### config.mk
export PLATFORM = ihp-sg13g2
export DESIGN_NAME = rtc_bus_sequencer_flat
export DESIGN_NICKNAME = d
export VERILOG_FILES = /design/src/rtl/rtc_bus_sequencer_if.sv /design/src/rtl/rtc_bus_sequencer.sv /design/src/flat_wrapper.sv
export SDC_FILE = /design/constraint.sdc
export NUM_CORES = 1
export LEC_CHECK = 0
export BUFFER_PORTS_ARGS = -buffer_cell sg13g2_buf_2
export CAP_MARGIN = 20
export CORE_ASPECT_RATIO = 0.6
export CORE_MARGIN = 24
export CORE_UTILIZATION = 41
export CTS_BUF_LIST = sg13g2_buf_8
export DETAILED_ROUTE_END_ITERATION = 10
export PLACE_DENSITY_LB_ADDON = 0.15
export SYNTH_ARGS = -nofsm -noshare
export SYNTH_HDL_FRONTEND = slang
export SYNTH_SLANG_ARGS = --single-unit
### constraint.sdc
create_clock -name CLK -period 2.1 [get_ports CLK]
set_clock_uncertainty 0.1 [all_clocks]
set_input_delay 0.105 -clock CLK [delete_from_list [all_inputs] [get_ports CLK]]
set_output_delay 0.105 -clock CLK [all_outputs]
set_load 0.02 [all_outputs]
### src/rtl/rtc_bus_sequencer_if.sv
// Handshake and multiplexed-bus signal bundle between the RTC bus sequencer,
// the general FSM (write requests) and the register/mux block.
interface rtc_bus_sequencer_if;
    logic       scan_en;
    logic       wr_req;
    logic [7:0] wr_adress;
    logic       wr_done;
    logic       init_done;
    logic       busy;
    logic       CS_n;
    logic       AD;
    logic       WR_n;
    logic       RD_n;
    logic [7:0] ADRESS;
    logic       BEnv_Adress;
    logic       BEnv_Data;
    logic       BRes_Data;

    modport master (
        input  scan_en, wr_req, wr_adress,
        output wr_done, init_done, busy, CS_n, AD, WR_n, RD_n, ADRESS,
               BEnv_Adress, BEnv_Data, BRes_Data
    );

    modport slave (
        output scan_en, wr_req, wr_adress,
        input  wr_done, init_done, busy, CS_n, AD, WR_n, RD_n, ADRESS,
               BEnv_Adress, BEnv_Data, BRes_Data
    );
endinterface

### src/rtl/rtc_bus_sequencer.sv
// RTC bus sequencer: arbitrates init writes, FSM writes and a background read scan.
// Define TIMER_SCAN_EN to add the timer registers 8'h41-8'h43 to the read scan.
module rtc_bus_sequencer #(
    parameter int unsigned T_PHASE   = 10,
    parameter logic [7:0]  ADDR_IDLE = 8'hFF
) (
    input  logic                CLK,
    input  logic                RST,
    rtc_bus_sequencer_if.master bus
);
    localparam int unsigned   PW         = $clog2(T_PHASE);
    localparam logic [PW-1:0] PHASE_LAST = PW'(T_PHASE - 1);
    localparam logic [7:0]    INIT_ADDR  = 8'h02;
`ifdef TIMER_SCAN_EN
    localparam logic [3:0]    SCAN_LAST  = 4'd8;
`else
    localparam logic [3:0]    SCAN_LAST  = 4'd5;
`endif

    typedef enum logic [2:0] {
        S_IDLE   = 3'd0,
        S_A_STRB = 3'd1,
        S_A_REC  = 3'd2,
        S_D_STRB = 3'd3,
        S_D_REC  = 3'd4,
        S_GAP    = 3'd5
    } state_t;

    typedef enum logic [1:0] {
        SRC_INIT = 2'd0,
        SRC_WR   = 2'd1,
        SRC_SCAN = 2'd2
    } src_t;

    function automatic logic [7:0] scan_addr(input logic [3:0] idx);
        case (idx)
            4'd0:    scan_addr = 8'h21;
            4'd1:    scan_addr = 8'h22;
            4'd2:    scan_addr = 8'h23;
            4'd3:    scan_addr = 8'h24;
            4'd4:    scan_addr = 8'h25;
            4'd5:    scan_addr = 8'h26;
            4'd6:    scan_addr = 8'h41;
            4'd7:    scan_addr = 8'h42;
            4'd8:    scan_addr = 8'h43;
            default: scan_addr = 8'h21;
        endcase
    endfunction

    function automatic state_t next_phase(input state_t st);
        case (st)
            S_A_STRB: next_phase = S_A_REC;
            S_A_REC:  next_phase = S_D_STRB;
            S_D_STRB: next_phase = S_D_REC;
            S_D_REC:  next_phase = S_GAP;
            default:  next_phase = S_IDLE;
        endcase
    endfunction

    state_t        state_r, state_s;
    src_t          src_r, src_s;
    logic [PW-1:0] phase_r, phase_s;
    logic [7:0]    adress_r, adress_s;
    logic [1:0]    init_cnt_r;
    logic [3:0]    scan_idx_r;
    logic          init_done_r, wr_done_r;
    logic          start_s, fin_s, txn_wr_s;
    logic          cs_n_r, ad_r, wr_n_r, rd_n_r, benv_a_r, benv_d_r, bres_r, busy_r;
    logic          cs_n_s, ad_s, wr_n_s, rd_n_s, benv_a_s, benv_d_s, bres_s, busy_s;

    // Next-state, phase counter, arbitration and address selection
    always_comb begin
        state_s  = state_r;
        phase_s  = phase_r;
        src_s    = src_r;
        adress_s = adress_r;
        start_s  = 1'b0;
        fin_s    = 1'b0;
        case (state_r)
            S_IDLE: begin
                phase_s  = '0;
                adress_s = ADDR_IDLE;
                if (init_cnt_r != 2'd2) begin
                    start_s  = 1'b1;
                    src_s    = SRC_INIT;
                    adress_s = INIT_ADDR;
                end else if (bus.wr_req && !wr_done_r) begin
                    // the wr_done cycle itself never re-accepts the request being acknowledged
                    start_s  = 1'b1;
                    src_s    = SRC_WR;
                    adress_s = bus.wr_adress;
                end else if (bus.scan_en && init_done_r) begin
                    start_s  = 1'b1;
                    src_s    = SRC_SCAN;
                    adress_s = scan_addr(scan_idx_r);
                end else begin
                    start_s  = 1'b0;
                end
                if (start_s) begin
                    state_s = S_A_STRB;
                end else begin
                    state_s = S_IDLE;
                end
            end
            default: begin
                if (phase_r == PHASE_LAST) begin
                    phase_s = '0;
                    state_s = next_phase(state_r);
                    if (state_r == S_GAP) begin
                        fin_s    = 1'b1;
                        adress_s = ADDR_IDLE;
                    end else begin
                        fin_s    = 1'b0;
                    end
                end else begin
                    phase_s = phase_r + PW'(1);
                end
            end
        endcase
    end

    // Bus strobes and phase flags for the state being entered
    always_comb begin
        txn_wr_s = (src_s != SRC_SCAN);
        cs_n_s   = 1'b1;
        ad_s     = 1'b0;
        wr_n_s   = 1'b1;
        rd_n_s   = 1'b1;
        benv_a_s = 1'b0;
        benv_d_s = 1'b0;
        bres_s   = 1'b0;
        busy_s   = 1'b1;
        case (state_s)
            S_IDLE: busy_s = 1'b0;
            S_A_STRB: begin
                cs_n_s   = 1'b0;
                wr_n_s   = 1'b0;
                benv_a_s = 1'b1;
            end
            S_A_REC: begin
                cs_n_s   = 1'b0;
                benv_a_s = 1'b1;
            end
            S_D_STRB: begin
                cs_n_s = 1'b0;
                ad_s   = 1'b1;
                if (txn_wr_s) begin
                    wr_n_s   = 1'b0;
                    benv_d_s = 1'b1;
                end else begin
                    rd_n_s = 1'b0;
                    bres_s = 1'b1;
                end
            end
            S_D_REC: begin
                cs_n_s = 1'b0;
                ad_s   = 1'b1;
            end
            S_GAP:   busy_s = 1'b1;
            default: busy_s = 1'b0;
        endcase
    end

    // State register and registered bus outputs
    always_ff @(posedge CLK or negedge RST) begin
        if (!RST) begin
            state_r  <= S_IDLE;
            phase_r  <= '0;
            src_r    <= SRC_INIT;
            adress_r <= ADDR_IDLE;
            cs_n_r   <= 1'b1;
            ad_r     <= 1'b0;
            wr_n_r   <= 1'b1;
            rd_n_r   <= 1'b1;
            benv_a_r <= 1'b0;
            benv_d_r <= 1'b0;
            bres_r   <= 1'b0;
            busy_r   <= 1'b0;
        end else begin
            state_r  <= state_s;
            phase_r  <= phase_s;
            src_r    <= src_s;
            adress_r <= adress_s;
            cs_n_r   <= cs_n_s;
            ad_r     <= ad_s;
            wr_n_r   <= wr_n_s;
            rd_n_r   <= rd_n_s;
            benv_a_r <= benv_a_s;
            benv_d_r <= benv_d_s;
            bres_r   <= bres_s;
            busy_r   <= busy_s;
        end
    end

    // Completion bookkeeping: init progress, scan index, write acknowledge
    always_ff @(posedge CLK or negedge RST) begin
        if (!RST) begin
            init_cnt_r  <= 2'd0;
            init_done_r <= 1'b0;
            scan_idx_r  <= 4'd0;
            wr_done_r   <= 1'b0;
        end else begin
            wr_done_r <= fin_s && (src_r == SRC_WR);
            if (fin_s && (src_r == SRC_INIT) && (init_cnt_r != 2'd2)) begin
                init_cnt_r <= init_cnt_r + 2'd1;
            end
            if (fin_s && (src_r == SRC_INIT) && (init_cnt_r == 2'd1)) begin
                init_done_r <= 1'b1;
            end
            if (fin_s && (src_r == SRC_SCAN)) begin
                scan_idx_r <= (scan_idx_r == SCAN_LAST) ? 4'd0 : scan_idx_r + 4'd1;
            end
        end
    end

    assign bus.CS_n        = cs_n_r;
    assign bus.AD          = ad_r;
    assign bus.WR_n        = wr_n_r;
    assign bus.RD_n        = rd_n_r;
    assign bus.BEnv_Adress = benv_a_r;
    assign bus.BEnv_Data   = benv_d_r;
    assign bus.BRes_Data   = bres_r;
    assign bus.busy        = busy_r;
    assign bus.ADRESS      = adress_r;
    assign bus.wr_done     = wr_done_r;
    assign bus.init_done   = init_done_r;

endmodule
### src/flat_wrapper.sv
// flat-port wrapper written by rule: the top's interface ports become plain ports
module rtc_bus_sequencer_flat 
#(
    parameter int unsigned T_PHASE   = 10,
    parameter logic [7:0]  ADDR_IDLE = 8'hFF
)
  (CLK, RST, bus_scan_en, bus_wr_req, bus_wr_adress, bus_wr_done, bus_init_done, bus_busy, bus_CS_n, bus_AD, bus_WR_n, bus_RD_n, bus_ADRESS, bus_BEnv_Adress, bus_BEnv_Data, bus_BRes_Data);
  rtc_bus_sequencer_if bus_i ();
  input  logic CLK;
  input  logic RST;
  input wire logic [$bits(bus_i.scan_en)-1:0] bus_scan_en;
  input wire logic [$bits(bus_i.wr_req)-1:0] bus_wr_req;
  input wire logic [$bits(bus_i.wr_adress)-1:0] bus_wr_adress;
  output wire logic [$bits(bus_i.wr_done)-1:0] bus_wr_done;
  output wire logic [$bits(bus_i.init_done)-1:0] bus_init_done;
  output wire logic [$bits(bus_i.busy)-1:0] bus_busy;
  output wire logic [$bits(bus_i.CS_n)-1:0] bus_CS_n;
  output wire logic [$bits(bus_i.AD)-1:0] bus_AD;
  output wire logic [$bits(bus_i.WR_n)-1:0] bus_WR_n;
  output wire logic [$bits(bus_i.RD_n)-1:0] bus_RD_n;
  output wire logic [$bits(bus_i.ADRESS)-1:0] bus_ADRESS;
  output wire logic [$bits(bus_i.BEnv_Adress)-1:0] bus_BEnv_Adress;
  output wire logic [$bits(bus_i.BEnv_Data)-1:0] bus_BEnv_Data;
  output wire logic [$bits(bus_i.BRes_Data)-1:0] bus_BRes_Data;
  assign bus_i.scan_en = bus_scan_en;
  assign bus_i.wr_req = bus_wr_req;
  assign bus_i.wr_adress = bus_wr_adress;
  assign bus_wr_done = bus_i.wr_done;
  assign bus_init_done = bus_i.init_done;
  assign bus_busy = bus_i.busy;
  assign bus_CS_n = bus_i.CS_n;
  assign bus_AD = bus_i.AD;
  assign bus_WR_n = bus_i.WR_n;
  assign bus_RD_n = bus_i.RD_n;
  assign bus_ADRESS = bus_i.ADRESS;
  assign bus_BEnv_Adress = bus_i.BEnv_Adress;
  assign bus_BEnv_Data = bus_i.BEnv_Data;
  assign bus_BRes_Data = bus_i.BRes_Data;
  rtc_bus_sequencer #(.T_PHASE(T_PHASE), .ADDR_IDLE(ADDR_IDLE)) u_core (.CLK(CLK), .RST(RST), .bus(bus_i));
endmodule
## Word-level counts from Yosys, hierarchy flattened

Memory sizes are Yosys's and may differ from the RTL's.
Cells that the tools add are included.
W data, S select, Z words.

- Bits in read-only memories: 80
- Memories: 1
- Bits in registers: 33
- Output and inout port bits: 18
- Input port bits: 12
- Logic and storage cells: 88

- Reductions and logical operators: 17
- Eq/ne operators: 17
- Mux-type cells: 34
- Add/sub/neg operators: 3

Memories:

| memory | depth | width | rd ports | clocked after Yosys merged registers in | write ports | RTL line | text |
|---|---|---|---|---|---|---|---|
| (name not given) | 16 | 5 | 1 | 0 | 0 | rtc_bus_sequencer.sv:36 | `case (idx)` |

Operators with widths:

| kind | number |
|---|---|
| $mux W8 | 6 |
| $mux W1 | 17 |
| $eq A3 B2 Y1 const B | 4 |
| $eq A3 B3 Y1 const B | 4 |
| $mux W4 | 3 |
| $pmux W3 S4 | 1 |
| $add A4 B1 Y4 const B | 2 |
| $mux W2 | 4 |
| $logic_and A1 B1 Y1 | 7 |
| $eq A3 B1 Y1 const B | 2 |
| $mux W3 | 2 |
| $reduce_or A5 Y1 | 1 |
| $eq A2 B1 Y1 const B | 2 |
| $eq A4 B3 Y1 const B | 1 |
| $eq A4 B4 Y1 const B | 1 |
| $ne A2 B2 Y1 const B | 2 |
| $reduce_bool A2 Y1 | 2 |
| $reduce_or A2 Y1 | 2 |
| $reduce_or A4 Y1 | 1 |
| $logic_not A3 Y1 | 1 |
| $add A2 B1 Y2 const B | 1 |
| $eq A2 B2 Y1 const B | 1 |
| $logic_not A2 Y1 | 1 |
| $pmux W1 S2 | 1 |
| other kinds (2) | 2 |

## Longest topological paths before layout

Gate-level depths: netlist of the first run.

- Depth after elaboration: 10
- Mapped depth: 6

## Worst setup path after synthesis of the first run

Ideal clock, no wire load.

- Path type: flip-flop to flip-flop
- From: register u_core.state_r[1]
- To: register u_core.scan_idx_r[1]
- Required time: 1.878 ns
- Buffers on the path: 2
- Cell stages (with the launch flop): 7
- Arrival: 0.822 ns
- Slack: 1.056 ns
- Path through: dfrbpq_1 buf_8 nand3b_1 or3_1 buf_4 nor3_2 mux2_1

- Cells in the longest elaborated chain, start to end: 5
- Elaborated cells between the ends (all ways): 6
- Those cells by class: eq/ne (1); mux (3); reduce/logical (2)

Ends and longest elaborated chain:

| element | RTL line | text |
|---|---|---|
| start, declared | rtc_bus_sequencer.sv:60 | `state_t state_r, state_s;` |
| start signal, assigned | rtc_bus_sequencer.sv:180 | `state_r <= state_s;` |
| $eq A3 B3 Y1 | rtc_bus_sequencer.sv:109 | `if (state_r == S_GAP) begin` |
| $mux W1 | rtc_bus_sequencer.sv:109 |  |
| $mux W1 | rtc_bus_sequencer.sv:106 | `if (phase_r == PHASE_LAST) begin` |
| $mux W1 (*) | rtc_bus_sequencer.sv:79 | `case (state_r)` |
| $logic_and A1 B1 Y1 (*) | rtc_bus_sequencer.sv:210 | `if (fin_s && (src_r == SRC_SCAN)) begin` |
| end signal, assigned | rtc_bus_sequencer.sv:211 | `scan_idx_r <= (scan_idx_r == SCAN_LAST) ? 4'd0 : scan_idx_r + 4'd1;` |
| end, declared | rtc_bus_sequencer.sv:65 | `logic [3:0] scan_idx_r;` |

Mark *: on every way between the ends. The rest lies on a longest branch, timed or not.
A chain may end at the register's enable or synchronous reset.

## Final worst setup path of the first run

- From: register u_core.state_r[0]
- To: register u_core.scan_idx_r[3]

The elaborated chain is that of the path after synthesis.

==> summary.json, run 1 <==
{
  "run_status": {
    "outcome": "completed"
  },
  "timing": {
    "timing.final.hold_violations": 0,
    "setup_total_negative_slack_ns": 0,
    "hold-worst-slack_ns": 0.0611,
    "number_of_failing_setup_endpoints_in_the_final_timing_report": 0,
    "worst_pin_slew_ns": 0.306,
    "rsz0062_at_grt": "false",
    "finalCritPeriodShare_pct": 65.3,
    "max_freq_mhz": 729,
    "pins_over_their_fanout_limit": 0,
    "timing_max_transition_violations_final": 0,
    "max-slew-margin-rel_pct": 87.8,
    "min_period_ns": 1.37
  },
  "power": {
    "pwr-share-seq_pct": 60.9,
    "p_per_area_nw_per_um2": 377,
    "p_leak_nw": 242,
    "vdd_ir_drop_max_mv": 3.05,
    "switching_share_of_power_pct": 14.6,
    "power.share.clock_pct": 37.5,
    "power_switching_uw": 198,
    "intPower_mw": 1.16,
    "comb_power_share_pct": 1.6,
    "total_power_mw": 1.35
  },
  "run": {
    "maxCapViolations": 0
  },
  "global_routing": {
    "global_route_total_usage_across_every_layer_pct": 4.64,
    "grt_pass1_wl_um": 9550,
    "grt_start_max_net_pins": 9,
    "grt_antenna_before_repair": 0,
    "via_count_of_the_first_global_routing_pass": 1501,
    "grt_remaining_overflow": 0
  },
  "detailed_routing": {
    "wirelength_um": 5900,
    "drt_drc_violations_left": 0,
    "tritonroute_pass_1_iters": 4,
    "vias_after_detailed_routing": 1415,
    "detail_route.wl_per_cell_um": 24.9,
    "drtAntennaViolNets": 0,
    "dr.first_iter.drc_count": 84,
    "avgViaCountPerCell": 5.97
  },
  "clock_tree": {
    "clk_pin_slew_ns": 0.03,
    "cts.root.buffer_cell": "sg13g2_buf_8",
    "cts_tree": "built",
    "worst_skew_pair.late_latency_ns": 0.17,
    "cts.repair_timing.setup_buffer_count": 0,
    "cts_made_buffers": 9,
    "htree_levels": 3,
    "clockBufferDepth": 2,
    "cts.repair.resized": 0,
    "clock-sinks": 33,
    "cts.hold.buffers_added": 0
  },
  "floorplanning": {
    "initial_core_util_pct": 43.0,
    "die_x_um": 160,
    "floorplan.core_area_um2": 7190,
    "num_tap_cells": 0,
    "die_area_um2": 18500,
    "placementRows": 17,
    "die_h_um": 115,
    "ioPinCount": 30
  },
  "layout": {
    "areaGrowthSynthToFinish_pct": 16.1,
    "n_fill_cell": 427,
    "n_antenna_cell": 0,
    "post-route-cell-area_um2": 3590,
    "num-nets-final": 244,
    "layout-drive-gt1-share_pct": 19.0
  },
  "synth": {
    "syn_area_per_cell_um2": 16.4,
    "post_synth_mux_area_share_pct": 1.17,
    "syn-num-nets": 201,
    "compound_gate_fraction_of_synth_area_pct": 13.5,
    "synthesis.instances": 189,
    "synth.yosys.seq_area_share_pct": 52.3,
    "synth_simple_gate_area_share_pct": 22.9,
    "post_synthesis_xor_xnor_area_fraction_pct": 3.28,
    "synth_comb_area_leader": "simple AND/OR/NAND/NOR gates",
    "yosys_register_bits": 33,
    "yosysWarnings": 1,
    "ys_types": 30,
    "synth_ff_type": "sg13g2_dfrbpq_1",
    "synthesis.area_um2": 3090
  },
  "placed_design": {
    "detailed_place.area_um2": 3340,
    "gp_congestion": 0.518,
    "hpwl_um": 4650,
    "place.port_buffers": 29
  },
  "worst_hold_path": {
    "min-delay-path-class": "primary input to register"
  },
  "critical_path": {
    "reg2reg_slack_ns": 0.73,
    "worstSetupEndpoint": "u_core.scan_idx_r[3]",
    "worst_setup_startpoint": "u_core.state_r[0]",
    "worstSetupPathType": "register to register",
    "crit_path_required_time_ns": 2.04,
    "largest_fanout_on_the_critical_path": 7,
    "worstReg2RegEnd": "u_core.scan_idx_r[3]",
    "reg2reg_from": "u_core.state_r[0]",
    "r2r.worst_path.cells": 6,
    "arrival_time_reported_for_the_critical_path_endpoint_ns": 1.31,
    "end_kind": "register",
    "startpoint_type": "register"
  }
}
worst max-delay path, cell delays in order (launching register included):
cell and delay (ns):
sg13g2_dfrbpq_1 0.23, sg13g2_buf_1 0.16, sg13g2_nand3b_1 0.12, sg13g2_or3_1 0.20
sg13g2_buf_1 0.16, sg13g2_nor4_2 0.16, sg13g2_xnor2_1 0.11
layout make-up:
type                    instances  area (µm²)  share of cell area [%]
flip-flops and latches         33        1620                    45.0
multi-input cells             126        1260                    35.2
repair buffers                 40         343                    9.55
clock buffers                   9         212                    5.91
inverters                      22         120                    3.33
clock inverters                 7        38.1                    1.06
through the flow:
| stage | util, % | worst slack (ns) | instances |
|---|---|---|---|
| after detailed placement | 46.5 | 0.731 | 221 |
| after floorplan | - | 1.06 | 189 |
| after global routing | 50.0 | 0.642 | 237 |
| after global placement | 46.5 | 0.790 | 221 |
| final | 50.0 | 0.729 | 237 |
| after CTS | 50.0 | 0.729 | 237 |
layer usage:
metal	wire (µm)	track usage, %
Metal4	76	0
Metal5	7	0
Metal3	2960	8.07
Metal2	2860	10.7
power by group through the flow:
stage,registers (mW),logic (mW),clock network (mW)
floorplan,0.830,0.00362,0
global placement,0.830,0.0217,0
detailed placement,0.830,0.0222,0
CTS,0.824,0.0223,0.517
global route,0.824,0.0243,0.553
finish,0.824,0.0217,0.508
flip-flops by register name (all words and copies together), names as in the netlist:
signal                  count
u_core.phase_r              4
u_core.bus.BEnv_Adress      1
u_core.bus.wr_done          1
u_core.bus.RD_n             1
u_core.bus.BRes_Data        1
u_core.bus.ADRESS           8
u_core.scan_idx_r           4
u_core.bus.AD               1
u_core.src_r                2
u_core.bus.CS_n             1
u_core.state_r              3
u_core.bus.BEnv_Data        1
u_core.bus.WR_n             1
u_core.init_cnt_r           2
u_core.bus.busy             1
u_core.bus.init_done        1
logic make-up after synthesis:
group                     after synthesis
xor gates and xnor gates                7
muxes                                   2
DFF                                    33
buffers and inverters                  30
and+or+nand+nor                        74
AOI/OAI and AO/OA                      43
layout by cell type, fill, tap and decap left out, types with 7 or more instances in the layout:
cell type and count:
sg13g2_nor3_1 8, sg13g2_o21ai_1 27, sg13g2_nand3_1 12, sg13g2_nor2b_1 7, sg13g2_buf_2 29, sg13g2_buf_8 9
sg13g2_nand2_1 9, sg13g2_inv_1 29, sg13g2_a22oi_1 7, sg13g2_dfrbpq_1 33, sg13g2_buf_1 11, sg13g2_nor2_1 13
synth_stat cells (2+ instances only):
| cell | n | area share [%] |
|---|---|---|
| sg13g2_buf_2 | 3 | 0.88 |
| sg13g2_nand4_1 | 2 | 0.70 |
| sg13g2_buf_4 | 2 | 0.94 |
| sg13g2_nand2_1 | 9 | 2.1 |
| sg13g2_nor3_2 | 4 | 2.1 |
| sg13g2_a22oi_1 | 7 | 2.5 |
| sg13g2_or2_1 | 3 | 0.88 |
| sg13g2_nand3b_1 | 2 | 0.82 |
| sg13g2_a221oi_1 | 2 | 0.94 |
| sg13g2_nor3_1 | 8 | 2.3 |
| sg13g2_nor2_1 | 13 | 3.1 |
| sg13g2_inv_1 | 22 | 3.9 |
| sg13g2_o21ai_1 | 27 | 7.9 |
| sg13g2_nor2b_1 | 7 | 2.1 |
| sg13g2_buf_1 | 2 | 0.47 |
| sg13g2_dfrbpq_1 | 33 | 52 |
| sg13g2_nand2b_1 | 6 | 1.8 |
| sg13g2_xnor2_1 | 6 | 2.8 |
| sg13g2_mux2_1 | 2 | 1.2 |
| sg13g2_nor4_1 | 2 | 0.70 |
| sg13g2_nand3_1 | 12 | 3.5 |
| sg13g2_a21oi_1 | 6 | 1.8 |
| sg13g2_or3_1 | 2 | 0.82 |
how the worst min path moves through the flow:
stage                                    start                    to  slack [ns]  depth (start not counted)
after floorplan                            RST         u_core.bus.AD        0.10                          0
after global placement    u_core.bus.init_done  u_core.bus.init_done        0.19                          1
after detailed placement  u_core.bus.init_done  u_core.bus.init_done        0.20                          1
after CTS                     bus_wr_adress[1]  u_core.bus.ADRESS[1]        0.05                          4
after global routing          bus_wr_adress[1]  u_core.bus.ADRESS[1]        0.07                          4
final                         bus_wr_adress[1]  u_core.bus.ADRESS[1]        0.06                          4
No activity file was read; power rests on OpenSTA's default activity.
==> inputs of run 2 (changes only) <==
--- a/config.mk
+++ b/config.mk
@@ -5,6 +5,7 @@
 export SDC_FILE = /design/constraint.sdc
 export NUM_CORES = 1
 export LEC_CHECK = 0
+export ABC_AREA = 1
 export BUFFER_PORTS_ARGS = -buffer_cell sg13g2_buf_2
 export CAP_MARGIN = 20
 export CORE_ASPECT_RATIO = 0.6
==> constraint.sdc (replaced) <==
create_clock -name CLK -period 1.1 [get_ports CLK]
set_clock_uncertainty 0.1 [all_clocks]
set_input_delay 0.055 -clock CLK [delete_from_list [all_inputs] [get_ports CLK]]
set_output_delay 0.055 -clock CLK [all_outputs]
set_load 0.02 [all_outputs]
==> summary.json, run 2 <==
{
  "run_status": {
    "outcome": {"value": "complete, but fails checks", "change": "was completed"},
    "violations": "setup timing"
  },
  "placed_design": {
    "dpl.cell_count": {"value": 279, "change": "was 221"},
    "place.port_buffers": {"value": 29, "change": "unchanged"},
    "gp_congestion": {"value": 0.479, "change": "was 0.518"},
    "pre_cts_slack": {"value": -0.0614, "unit": "ns", "change": "was 0.731 ns"},
    "hpwl": {"value": 4480, "unit": "µm", "change": "was 4650 µm"}
  },
  "worst_hold_path": {
    "worstHoldPathCells": {"value": 4, "change": "unchanged"},
    "min-delay-path-class": {"value": "primary input to register", "change": "unchanged"},
    "worst_hold_startpoint": {"value": "bus_wr_adress[1]", "change": "unchanged"},
    "endpoint_with_the_worst_hold_slack": {"value": "u_core.bus.ADRESS[1]", "change": "unchanged"}
  },
  "critical_path": {
    "worstReg2RegEnd": {"value": "u_core.bus.BEnv_Data", "change": "was u_core.scan_idx_r[3]"},
    "crit_path_cell_trace": {"value": "nor3_2 -> o21ai_1 -> buf_1 -> o21ai_1 -> a21oi_2 -> buf_1 -> nor2_2", "change": "was buf_1 -> nand3b_1 -> or3_1 -> buf_1 -> nor4_2 -> xnor2_1"},
    "critical-path-max-stage-delay": {"value": 0.20, "unit": "ns", "change": "was 0.23 ns"},
    "critPathTopFamily": {"value": "compound AO/OA/AOI/OAI gates", "change": "was simple AND/OR/NAND/NOR gates"},
    "startpoint_type": {"value": "register", "change": "unchanged"},
    "worstSetupPathType": {"value": "register to register", "change": "unchanged"},
    "reg2reg_from": {"value": "u_core.state_r[1]", "change": "was u_core.state_r[0]"},
    "end_kind": {"value": "register", "change": "unchanged"},
    "r2r.worst_path.cells": {"value": 7, "change": "was 6"},
    "critical_path.slowest_cell": {"value": "sg13g2_dfrbpq_2", "change": "was sg13g2_dfrbpq_1"},
    "largest_fanout_on_the_critical_path": {"value": 5, "change": "was 7"},
    "arrival_time_reported_for_the_critical_path_endpoint": {"value": 1.07, "unit": "ns", "change": "was 1.31 ns"},
    "worst-path-buf-inv": {"value": 2, "change": "unchanged"},
    "crit_path_required_time": {"value": 1.05, "unit": "ns", "change": "was 2.04 ns"},
    "reg2reg_slack": {"value": -0.02, "unit": "ns", "change": "was 0.73 ns"},
    "worst_setup_startpoint": {"value": "u_core.state_r[1]", "change": "was u_core.state_r[0]"}
  },
  "layout": {
    "multi_input_comb_area": {"value": 1190, "unit": "µm²", "change": "was 1260 µm²"},
    "most-common-layout-cells": {"value": "sg13g2_buf_1, sg13g2_inv_1, sg13g2_nand2_1", "change": "was sg13g2_dfrbpq_1, sg13g2_inv_1, sg13g2_buf_2"},
    "fin_cells": {"value": 306, "change": "was 237"},
    "n_fill_cell": {"value": 372, "change": "was 427"},
    "sequential_cell_area": {"value": 1630, "unit": "µm²", "change": "was 1620 µm²"},
    "n_antenna_cell": {"value": 0, "change": "unchanged"},
    "largest_reg_flops": {"value": 8, "change": "unchanged"},
    "layout-drive-gt1-share": {"value": 25.5, "unit": "%", "change": "was 19.0%"},
    "areaGrowthSynthToFinish": {"value": 34.4, "unit": "%", "change": "was 16.1%"},
    "final_common_cell": {"value": "sg13g2_buf_1", "change": "was sg13g2_dfrbpq_1"},
    "final_core_util": {"value": 60.3, "unit": "%", "change": "was 50.0%"},
    "num-nets-final": {"value": 313, "change": "was 244"}
  },
  "global_routing": {
    "grt_start_max_net_pins": {"value": 9, "change": "unchanged"},
    "via_count_of_the_first_global_routing_pass": {"value": 1600, "change": "was 1501"},
    "grt_pass1_wl": {"value": 9190, "unit": "µm", "change": "was 9550 µm"},
    "grt_remaining_overflow": {"value": 0, "change": "unchanged"},
    "global_route_total_usage_across_every_layer": {"value": 4.62, "unit": "%", "change": "was 4.64%"},
    "grt_antenna_before_repair": {"value": 0, "change": "unchanged"}
  },
  "synth": {
    "synth.yosys.seq_area_share": {"value": 54.2, "unit": "%", "change": "was 52.3%"},
    "synth_ff_type": {"value": "sg13g2_dfrbpq_1", "change": "unchanged"},
    "yosysWarnings": {"value": 1, "change": "unchanged"},
    "ys_types": {"value": 25, "change": "was 30"},
    "synthesis.area": {"value": 2980, "unit": "µm²", "change": "was 3090 µm²"},
    "synthesis.instances": {"value": 204, "change": "was 189"},
    "synthMostInstantiatedCell": {"value": "sg13g2_nand2_1", "change": "was sg13g2_dfrbpq_1"},
    "syn-num-nets": {"value": 216, "change": "was 201"},
    "syn_area_per_cell": {"value": 14.6, "unit": "µm²", "change": "was 16.4 µm²"},
    "post-synth-top-area-cell": {"value": "sg13g2_dfrbpq_1", "change": "unchanged"},
    "synth_commonest_cells": {"value": "sg13g2_nand2_1, sg13g2_inv_1, sg13g2_dfrbpq_1, sg13g2_nor2_1, sg13g2_o21ai_1", "change": "was sg13g2_dfrbpq_1, sg13g2_o21ai_1, sg13g2_inv_1, sg13g2_nor2_1, sg13g2_nand3_1"},
    "yosys_register_bits": {"value": 33, "change": "unchanged"},
    "post_synth_main_area_contributors": {"value": "sg13g2_dfrbpq_1, sg13g2_nand2_1, sg13g2_inv_1, sg13g2_o21ai_1, sg13g2_nor2_1", "change": "was sg13g2_dfrbpq_1, sg13g2_o21ai_1, sg13g2_inv_1, sg13g2_nand3_1, sg13g2_nor2_1"},
    "post-synth-top-area-fraction": {"value": 54.2, "unit": "%", "change": "was 52.3%"}
  },
  "floorplanning": {
    "num_tap_cells": {"value": 0, "change": "unchanged"},
    "die_x": {"value": 158, "unit": "µm", "change": "was 160 µm"},
    "die_h": {"value": 114, "unit": "µm", "change": "was 115 µm"},
    "initial_core_util": {"value": 44.9, "unit": "%", "change": "was 43.0%"},
    "floorplan.core_area": {"value": 6650, "unit": "µm²", "change": "was 7190 µm²"},
    "ioPinCount": {"value": 30, "change": "unchanged"},
    "die_area": {"value": 18000, "unit": "µm²", "change": "was 18500 µm²"},
    "placementRows": {"value": 16, "change": "was 17"}
  },
  "timing": {
    "number_of_failing_setup_endpoints_in_the_final_timing_report": {"value": 6, "change": "was 0"},
    "pins_over_their_fanout_limit": {"value": 0, "change": "unchanged"},
    "max-slew-margin-rel": {"value": 91.5, "unit": "%", "change": "was 87.8%"},
    "finalCritPeriodShare": {"value": 102, "unit": "%", "change": "was 65.3%"},
    "timing.final.hold_violations": {"value": 0, "change": "unchanged"},
    "worst_pin_slew": {"value": 0.213, "unit": "ns", "change": "was 0.306 ns"},
    "final.setup.worst_slack": {"value": -0.0176, "unit": "ns", "change": "was 0.729 ns"},
    "timing_max_transition_violations_final": {"value": 0, "change": "unchanged"},
    "min_period": {"value": 1.12, "unit": "ns", "change": "was 1.37 ns"},
    "hold-worst-slack": {"value": 0.0201, "unit": "ns", "change": "was 0.0611 ns"},
    "rsz0062_at_grt": {"value": "true", "change": "was false"},
    "max_freq": {"value": 895, "unit": "MHz", "change": "was 729 MHz"}
  },
  "detailed_routing": {
    "drt_drc_violations_left": {"value": 0, "change": "unchanged"},
    "avgViaCountPerCell": {"value": 4.93, "change": "was 5.97"},
    "wirelength": {"value": 5620, "unit": "µm", "change": "was 5900 µm"},
    "vias_after_detailed_routing": {"value": 1509, "change": "was 1415"},
    "dr.first_iter.drc_count": {"value": 69, "change": "was 84"},
    "drtAntennaViolNets": {"value": 0, "change": "unchanged"},
    "detail_route.wl_per_cell": {"value": 18.4, "unit": "µm", "change": "was 24.9 µm"},
    "tritonroute_pass_1_iters": {"value": 6, "change": "was 4"}
  },
  "clock_tree": {
    "htree_levels": {"value": 3, "change": "unchanged"},
    "clock-sinks": {"value": 33, "change": "unchanged"},
    "clk_pin_slew": {"value": 0.02, "unit": "ns", "change": "was 0.03 ns"},
    "worst_skew_pair.late_latency": {"value": 0.17, "unit": "ns", "change": "about the same"},
    "cts.root.buffer_cell": {"value": "sg13g2_buf_8", "change": "unchanged"},
    "cts_tree": {"value": "built", "change": "unchanged"},
    "cts.hold.buffers_added": {"value": 0, "change": "unchanged"},
    "cts_made_buffers": {"value": 9, "change": "unchanged"},
    "clockBufferDepth": {"value": 2, "change": "unchanged"}
  },
  "run": {
    "maxCapViolations": {"value": 0, "change": "unchanged"}
  },
  "power": {
    "vdd_ir_drop_max": {"value": 9.78, "unit": "mV", "change": "was 3.05 mV"},
    "p_per_area": {"value": 643, "unit": "nW/µm²", "change": "was 377 nW/µm²"},
    "p_leak": {"value": 186, "unit": "nW", "change": "was 242 nW"}
  }
}
[run 2: where the power goes]
part	total [mW]	switching, mW	internal, mW
Sequential	1.57	0	1.57
Combinational	0.0476	0.0260	0.0215
Clock	0.961	0.343	0.618
[run 2: how the worst max path moves through the flow]
stage,end,slack (ns),cells after the start
after floorplan,u_core.bus.CS_n,0.009,6
after global placement,u_core.bus.BRes_Data,-0.04,6
after detailed placement,u_core.bus.BRes_Data,-0.06,10
after CTS,u_core.bus.BRes_Data,0.002,10
after global routing,u_core.bus.RD_n,-0.13,7
final,u_core.bus.BEnv_Data,-0.02,7
[run 2: through the flow]
stage               total power, mW  cell area, µm²  setup TNS (ns)
finish                         2.58            4010         -0.0606
CTS                            2.59            3940               0
global placement               1.63            3610          -0.168
global route                   2.65            4010           -1.42
detailed placement             1.63            3610          -0.447
floorplan                      1.59            2980               0
[run 2: per-layer routing]
layer | routed length (µm) | global-route usage, % | part of all wire [%] | vias to the layer above
Metal2 | 2690 | 9.79 | 48 | 641
Metal5 | 0 | 0 | 0 | -
Metal3 | 2910 | 8.78 | 52 | 8
Metal1 | - | - | - | 860
Metal4 | 21 | 0 | 0.37 | 0
[run 2: timing repair]
action                                  CTS  global route
setup buffers                             6             7
endpoints found under the setup margin   14            24
pin swaps                                 8            11
resized for setup                        14            11
[run 2: worst register-to-register path, delay by kind of cell (launching register included)]
family / cells / stage delay, ns
AOI/OAI and AO/OA: 3 / 0.30
and+or+nand+nor: 2 / 0.22
DFF: 1 / 0.20
buffers and inverters: 2 / 0.20
[run 2: layout make-up]
| type | count | area share (%) |
|---|---|---|
| inverter | 40 | 5.79 |
| multi-input combinational | 131 | 29.7 |
| sequential | 33 | 40.5 |
| clock buffer | 9 | 5.29 |
| timing repair buffer | 86 | 17.7 |
| clock inverter | 7 | 0.950 |
[run 2: cells by family after synthesis]
group / synth area share (%)
compound gates: 7.60
xor+xnor: 1.95
buf+inv: 7.60
flops: 54.2
simple gates: 28.6
==> inputs of run 3 (changes only) <==
--- a/config.mk
+++ b/config.mk
@@ -14,6 +14,7 @@
 export CTS_BUF_LIST = sg13g2_buf_8
 export DETAILED_ROUTE_END_ITERATION = 10
 export PLACE_DENSITY_LB_ADDON = 0.15
+export RECOVER_POWER = 50
 export SYNTH_ARGS = -nofsm -noshare
 export SYNTH_HDL_FRONTEND = slang
 export SYNTH_SLANG_ARGS = --single-unit
==> summary.json, run 3 (synthesis results as in run 2) <==
{
  "run_status": {
    "outcome": {"value": "complete, but fails checks", "change": "unchanged"},
    "violations": {"value": "setup timing", "change": "unchanged"}
  },
  "floorplanning": {
    "ioPinCount": {"value": 30, "change": "unchanged"},
    "floorplan.core_area": {"value": 6650, "unit": "µm²", "change": "unchanged"},
    "initial_core_util": {"value": 44.9, "unit": "%", "change": "unchanged"},
    "placementRows": {"value": 16, "change": "unchanged"},
    "die_h": {"value": 114, "unit": "µm", "change": "unchanged"},
    "num_tap_cells": {"value": 0, "change": "unchanged"},
    "die_area": {"value": 18000, "unit": "µm²", "change": "unchanged"},
    "die_x": {"value": 158, "unit": "µm", "change": "unchanged"}
  },
  "timing": {
    "timing.final.hold_violations": {"value": 0, "change": "unchanged"},
    "number_of_failing_setup_endpoints_in_the_final_timing_report": {"value": 5, "change": "was 6"},
    "final.setup.worst_slack": {"value": -0.0165, "unit": "ns", "change": "was -0.0176 ns"},
    "min_period": {"value": 1.12, "unit": "ns", "change": "about the same"},
    "rsz0062_at_grt": {"value": "true", "change": "unchanged"},
    "worst_pin_slew": {"value": 0.219, "unit": "ns", "change": "was 0.213 ns"},
    "max-slew-margin-rel": {"value": 91.3, "unit": "%", "change": "was 91.5%"},
    "max_freq": {"value": 896, "unit": "MHz", "change": "was 895 MHz"},
    "timing_max_transition_violations_final": {"value": 0, "change": "unchanged"},
    "pins_over_their_fanout_limit": {"value": 0, "change": "unchanged"},
    "finalCritPeriodShare": {"value": 101, "unit": "%", "change": "was 102%"}
  },
  "critical_path": {
    "worst_setup_startpoint": {"value": "u_core.state_r[1]", "change": "unchanged"},
    "worstSetupPathType": {"value": "register to register", "change": "unchanged"},
    "reg2reg_from": {"value": "u_core.state_r[1]", "change": "unchanged"},
    "reg2reg_slack": {"value": -0.02, "unit": "ns", "change": "about the same"},
    "crit_path_cell_trace": {"value": "nor3_2 -> o21ai_1 -> buf_1 -> o21ai_1 -> a21oi_2 -> buf_1 -> nor2_2", "change": "unchanged"},
    "startpoint_type": {"value": "register", "change": "unchanged"},
    "largest_fanout_on_the_critical_path": {"value": 5, "change": "unchanged"},
    "critical-path-max-stage-delay": {"value": 0.20, "unit": "ns", "change": "about the same"},
    "crit_path_required_time": {"value": 1.05, "unit": "ns", "change": "about the same"},
    "critical_path.slowest_cell": {"value": "sg13g2_dfrbpq_2", "change": "unchanged"},
    "arrival_time_reported_for_the_critical_path_endpoint": {"value": 1.07, "unit": "ns", "change": "about the same"},
    "end_kind": {"value": "register", "change": "unchanged"}
  },
  "detailed_routing": {
    "dr.first_iter.drc_count": {"value": 72, "change": "was 69"},
    "vias_after_detailed_routing": {"value": 1517, "change": "was 1509"},
    "drt_drc_violations_left": {"value": 0, "change": "unchanged"},
    "drtAntennaViolNets": {"value": 0, "change": "unchanged"},
    "route.layer.metal2.wl": {"value": 2670, "unit": "µm", "change": "was 2690 µm"},
    "wirelength": {"value": 5590, "unit": "µm", "change": "was 5620 µm"},
    "wl_metal3": {"value": 2880, "unit": "µm", "change": "was 2910 µm"},
    "detail_route.wl_per_cell": {"value": 18.3, "unit": "µm", "change": "was 18.4 µm"},
    "tritonroute_pass_1_iters": {"value": 6, "change": "unchanged"},
    "dr_wl_metal4": {"value": 33, "unit": "µm", "change": "was 21 µm"},
    "avgViaCountPerCell": {"value": 4.96, "change": "was 4.93"}
  },
  "global_routing": {
    "global_route_total_usage_across_every_layer": {"value": 4.62, "unit": "%", "change": "unchanged"},
    "grt_antenna_before_repair": {"value": 0, "change": "unchanged"},
    "grt_remaining_overflow": {"value": 0, "change": "unchanged"},
    "grt_pass1_wl": {"value": 9190, "unit": "µm", "change": "unchanged"},
    "via_count_of_the_first_global_routing_pass": {"value": 1600, "change": "unchanged"},
    "grt_start_max_net_pins": {"value": 9, "change": "unchanged"}
  },
  "clock_tree": {
    "clk_pin_slew": {"value": 0.03, "unit": "ns", "change": "was 0.02 ns"},
    "clock-sinks": {"value": 33, "change": "unchanged"},
    "cts_made_buffers": {"value": 9, "change": "unchanged"},
    "cts.root.buffer_cell": {"value": "sg13g2_buf_8", "change": "unchanged"},
    "worst_skew_pair.late_latency": {"value": 0.17, "unit": "ns", "change": "about the same"},
    "htree_levels": {"value": 3, "change": "unchanged"},
    "clockBufferDepth": {"value": 2, "change": "unchanged"},
    "cts_tree": {"value": "built", "change": "unchanged"}
  },
  "layout": {
    "final_common_cell": {"value": "sg13g2_buf_1", "change": "unchanged"},
    "n_fill_cell": {"value": 374, "change": "was 372"},
    "layout-drive-gt1-share": {"value": 24.5, "unit": "%", "change": "was 25.5%"},
    "n_antenna_cell": {"value": 0, "change": "unchanged"},
    "post-route-cell-area": {"value": 3980, "unit": "µm²", "change": "was 4010 µm²"},
    "areaGrowthSynthToFinish": {"value": 33.6, "unit": "%", "change": "was 34.4%"},
    "largest_reg_flops": {"value": 8, "change": "unchanged"},
    "num-nets-final": {"value": 313, "change": "unchanged"},
    "most-common-layout-cells": {"value": "sg13g2_buf_1, sg13g2_inv_1, sg13g2_nand2_1", "change": "unchanged"}
  },
  "placed_design": {
    "place.port_buffers": {"value": 29, "change": "unchanged"},
    "detailed_place.area": {"value": 3610, "unit": "µm²", "change": "unchanged"},
    "gp_congestion": {"value": 0.479, "change": "unchanged"},
    "hpwl": {"value": 4480, "unit": "µm", "change": "unchanged"}
  },
  "power": {
    "switching_share_of_power": {"value": 14.3, "unit": "%", "change": "about the same"},
    "comb_power_share": {"value": 1.7, "unit": "%", "change": "was 1.8%"},
    "power_switching": {"value": 367, "unit": "µW", "change": "was 369 µW"},
    "power.share.clock": {"value": 37.3, "unit": "%", "change": "about the same"},
    "total_power": {"value": 2.57, "unit": "mW", "change": "was 2.58 mW"},
    "intPower": {"value": 2.20, "unit": "mW", "change": "was 2.21 mW"},
    "p_leak": {"value": 186, "unit": "nW", "change": "about the same"},
    "pwr-share-seq": {"value": 61.0, "unit": "%", "change": "was 60.9%"},
    "vdd_ir_drop_max": {"value": 9.84, "unit": "mV", "change": "was 9.78 mV"},
    "p_per_area": {"value": 645, "unit": "nW/µm²", "change": "was 643 nW/µm²"}
  },
  "run": {
    "maxCapViolations": {"value": 0, "change": "unchanged"}
  },
  "worst_hold_path": {
    "worst_hold_startpoint": {"value": "bus_wr_adress[1]", "change": "unchanged"},
    "min-delay-path-class": {"value": "primary input to register", "change": "unchanged"}
  }
}
-- run 3: changes by cell type in the layout (fill, tap and decap cells not counted) --
cell          change
sg13g2_buf_8      -1
sg13g2_buf_2      -1
sg13g2_buf_4      -1
sg13g2_buf_1      +3
-- run 3: power by group through the flow --
stage	combinational, mW	sequential (mW)	clock [mW]
detailed placement	0.0478	1.58	0
global placement	0.0479	1.58	0
floorplan	0.00858	1.58	0
global route	0.0479	1.57	1.03
CTS	0.0479	1.57	0.976
finish	0.0426	1.57	0.960
-- run 3: final cells by class --
type | instances | area, µm² | area share, %
Sequential cell | 33 | 1630 | 40.8
Multi-Input combinational cell | 131 | 1190 | 29.9
Timing Repair Buffer | 86 | 686 | 17.2
Inverter | 40 | 232 | 5.83
Clock buffer | 9 | 212 | 5.33
Clock inverter | 7 | 38.1 | 0.956
-- run 3: timing repair --
action                                  in CTS  in global routing
endpoints found under the hold margin        0                  0
setup buffers                                6                  7
endpoints found under the setup margin      14                 24
resized for setup                           14                 11
hold buffers                                 0                  0
pin swaps                                    8                 11
gates cloned                                 0                  0
-- run 3: stage by stage --
step | setup slack [ns] | setup TNS (ns) | util, % | std cells | hold slack [ns]
2_1_floorplan | 0.00911 | 0 | - | 204 | 0.0520
3_3_place_gp | -0.0428 | -0.168 | 54.3 | 279 | 0.184
3_5_place_dp | -0.0614 | -0.447 | 54.3 | 279 | 0.186
4_1_cts | 0.00248 | 0 | 59.3 | 301 | 0.0139
5_1_grt | -0.126 | -1.42 | 59.9 | 306 | 0.0318
6_report | -0.0165 | -0.0506 | 59.9 | 306 | 0.0199
-- run 3: critical path: cells and delay by family, from the launching register on --
family                 cells  cell delay [ns]
buffers and inverters      2             0.19
AO/OA/AOI/OAI              3             0.30
AND/OR/NAND/NOR            2             0.22
flip-flops                 1             0.20
-- run 3: per-layer routing --
metal	up-vias	part of all wire [%]	track usage, %
Metal5	-	0	0
Metal3	10	52	8.78
Metal1	861	-	-
Metal4	0	0.59	0
Metal2	646	48	9.79
-- run 3: final timing paths --
kind	endpoint	cells past startpoint
min in group asynchronous	u_core.state_r[2]	1
setup reg to reg	u_core.bus.BEnv_Data	7
hold reg to reg	u_core.bus.ADRESS[1]	2
setup / recovery	u_core.bus.BEnv_Data	7
hold / removal	u_core.bus.ADRESS[1]	4
max in group asynchronous	u_core.bus.busy	3
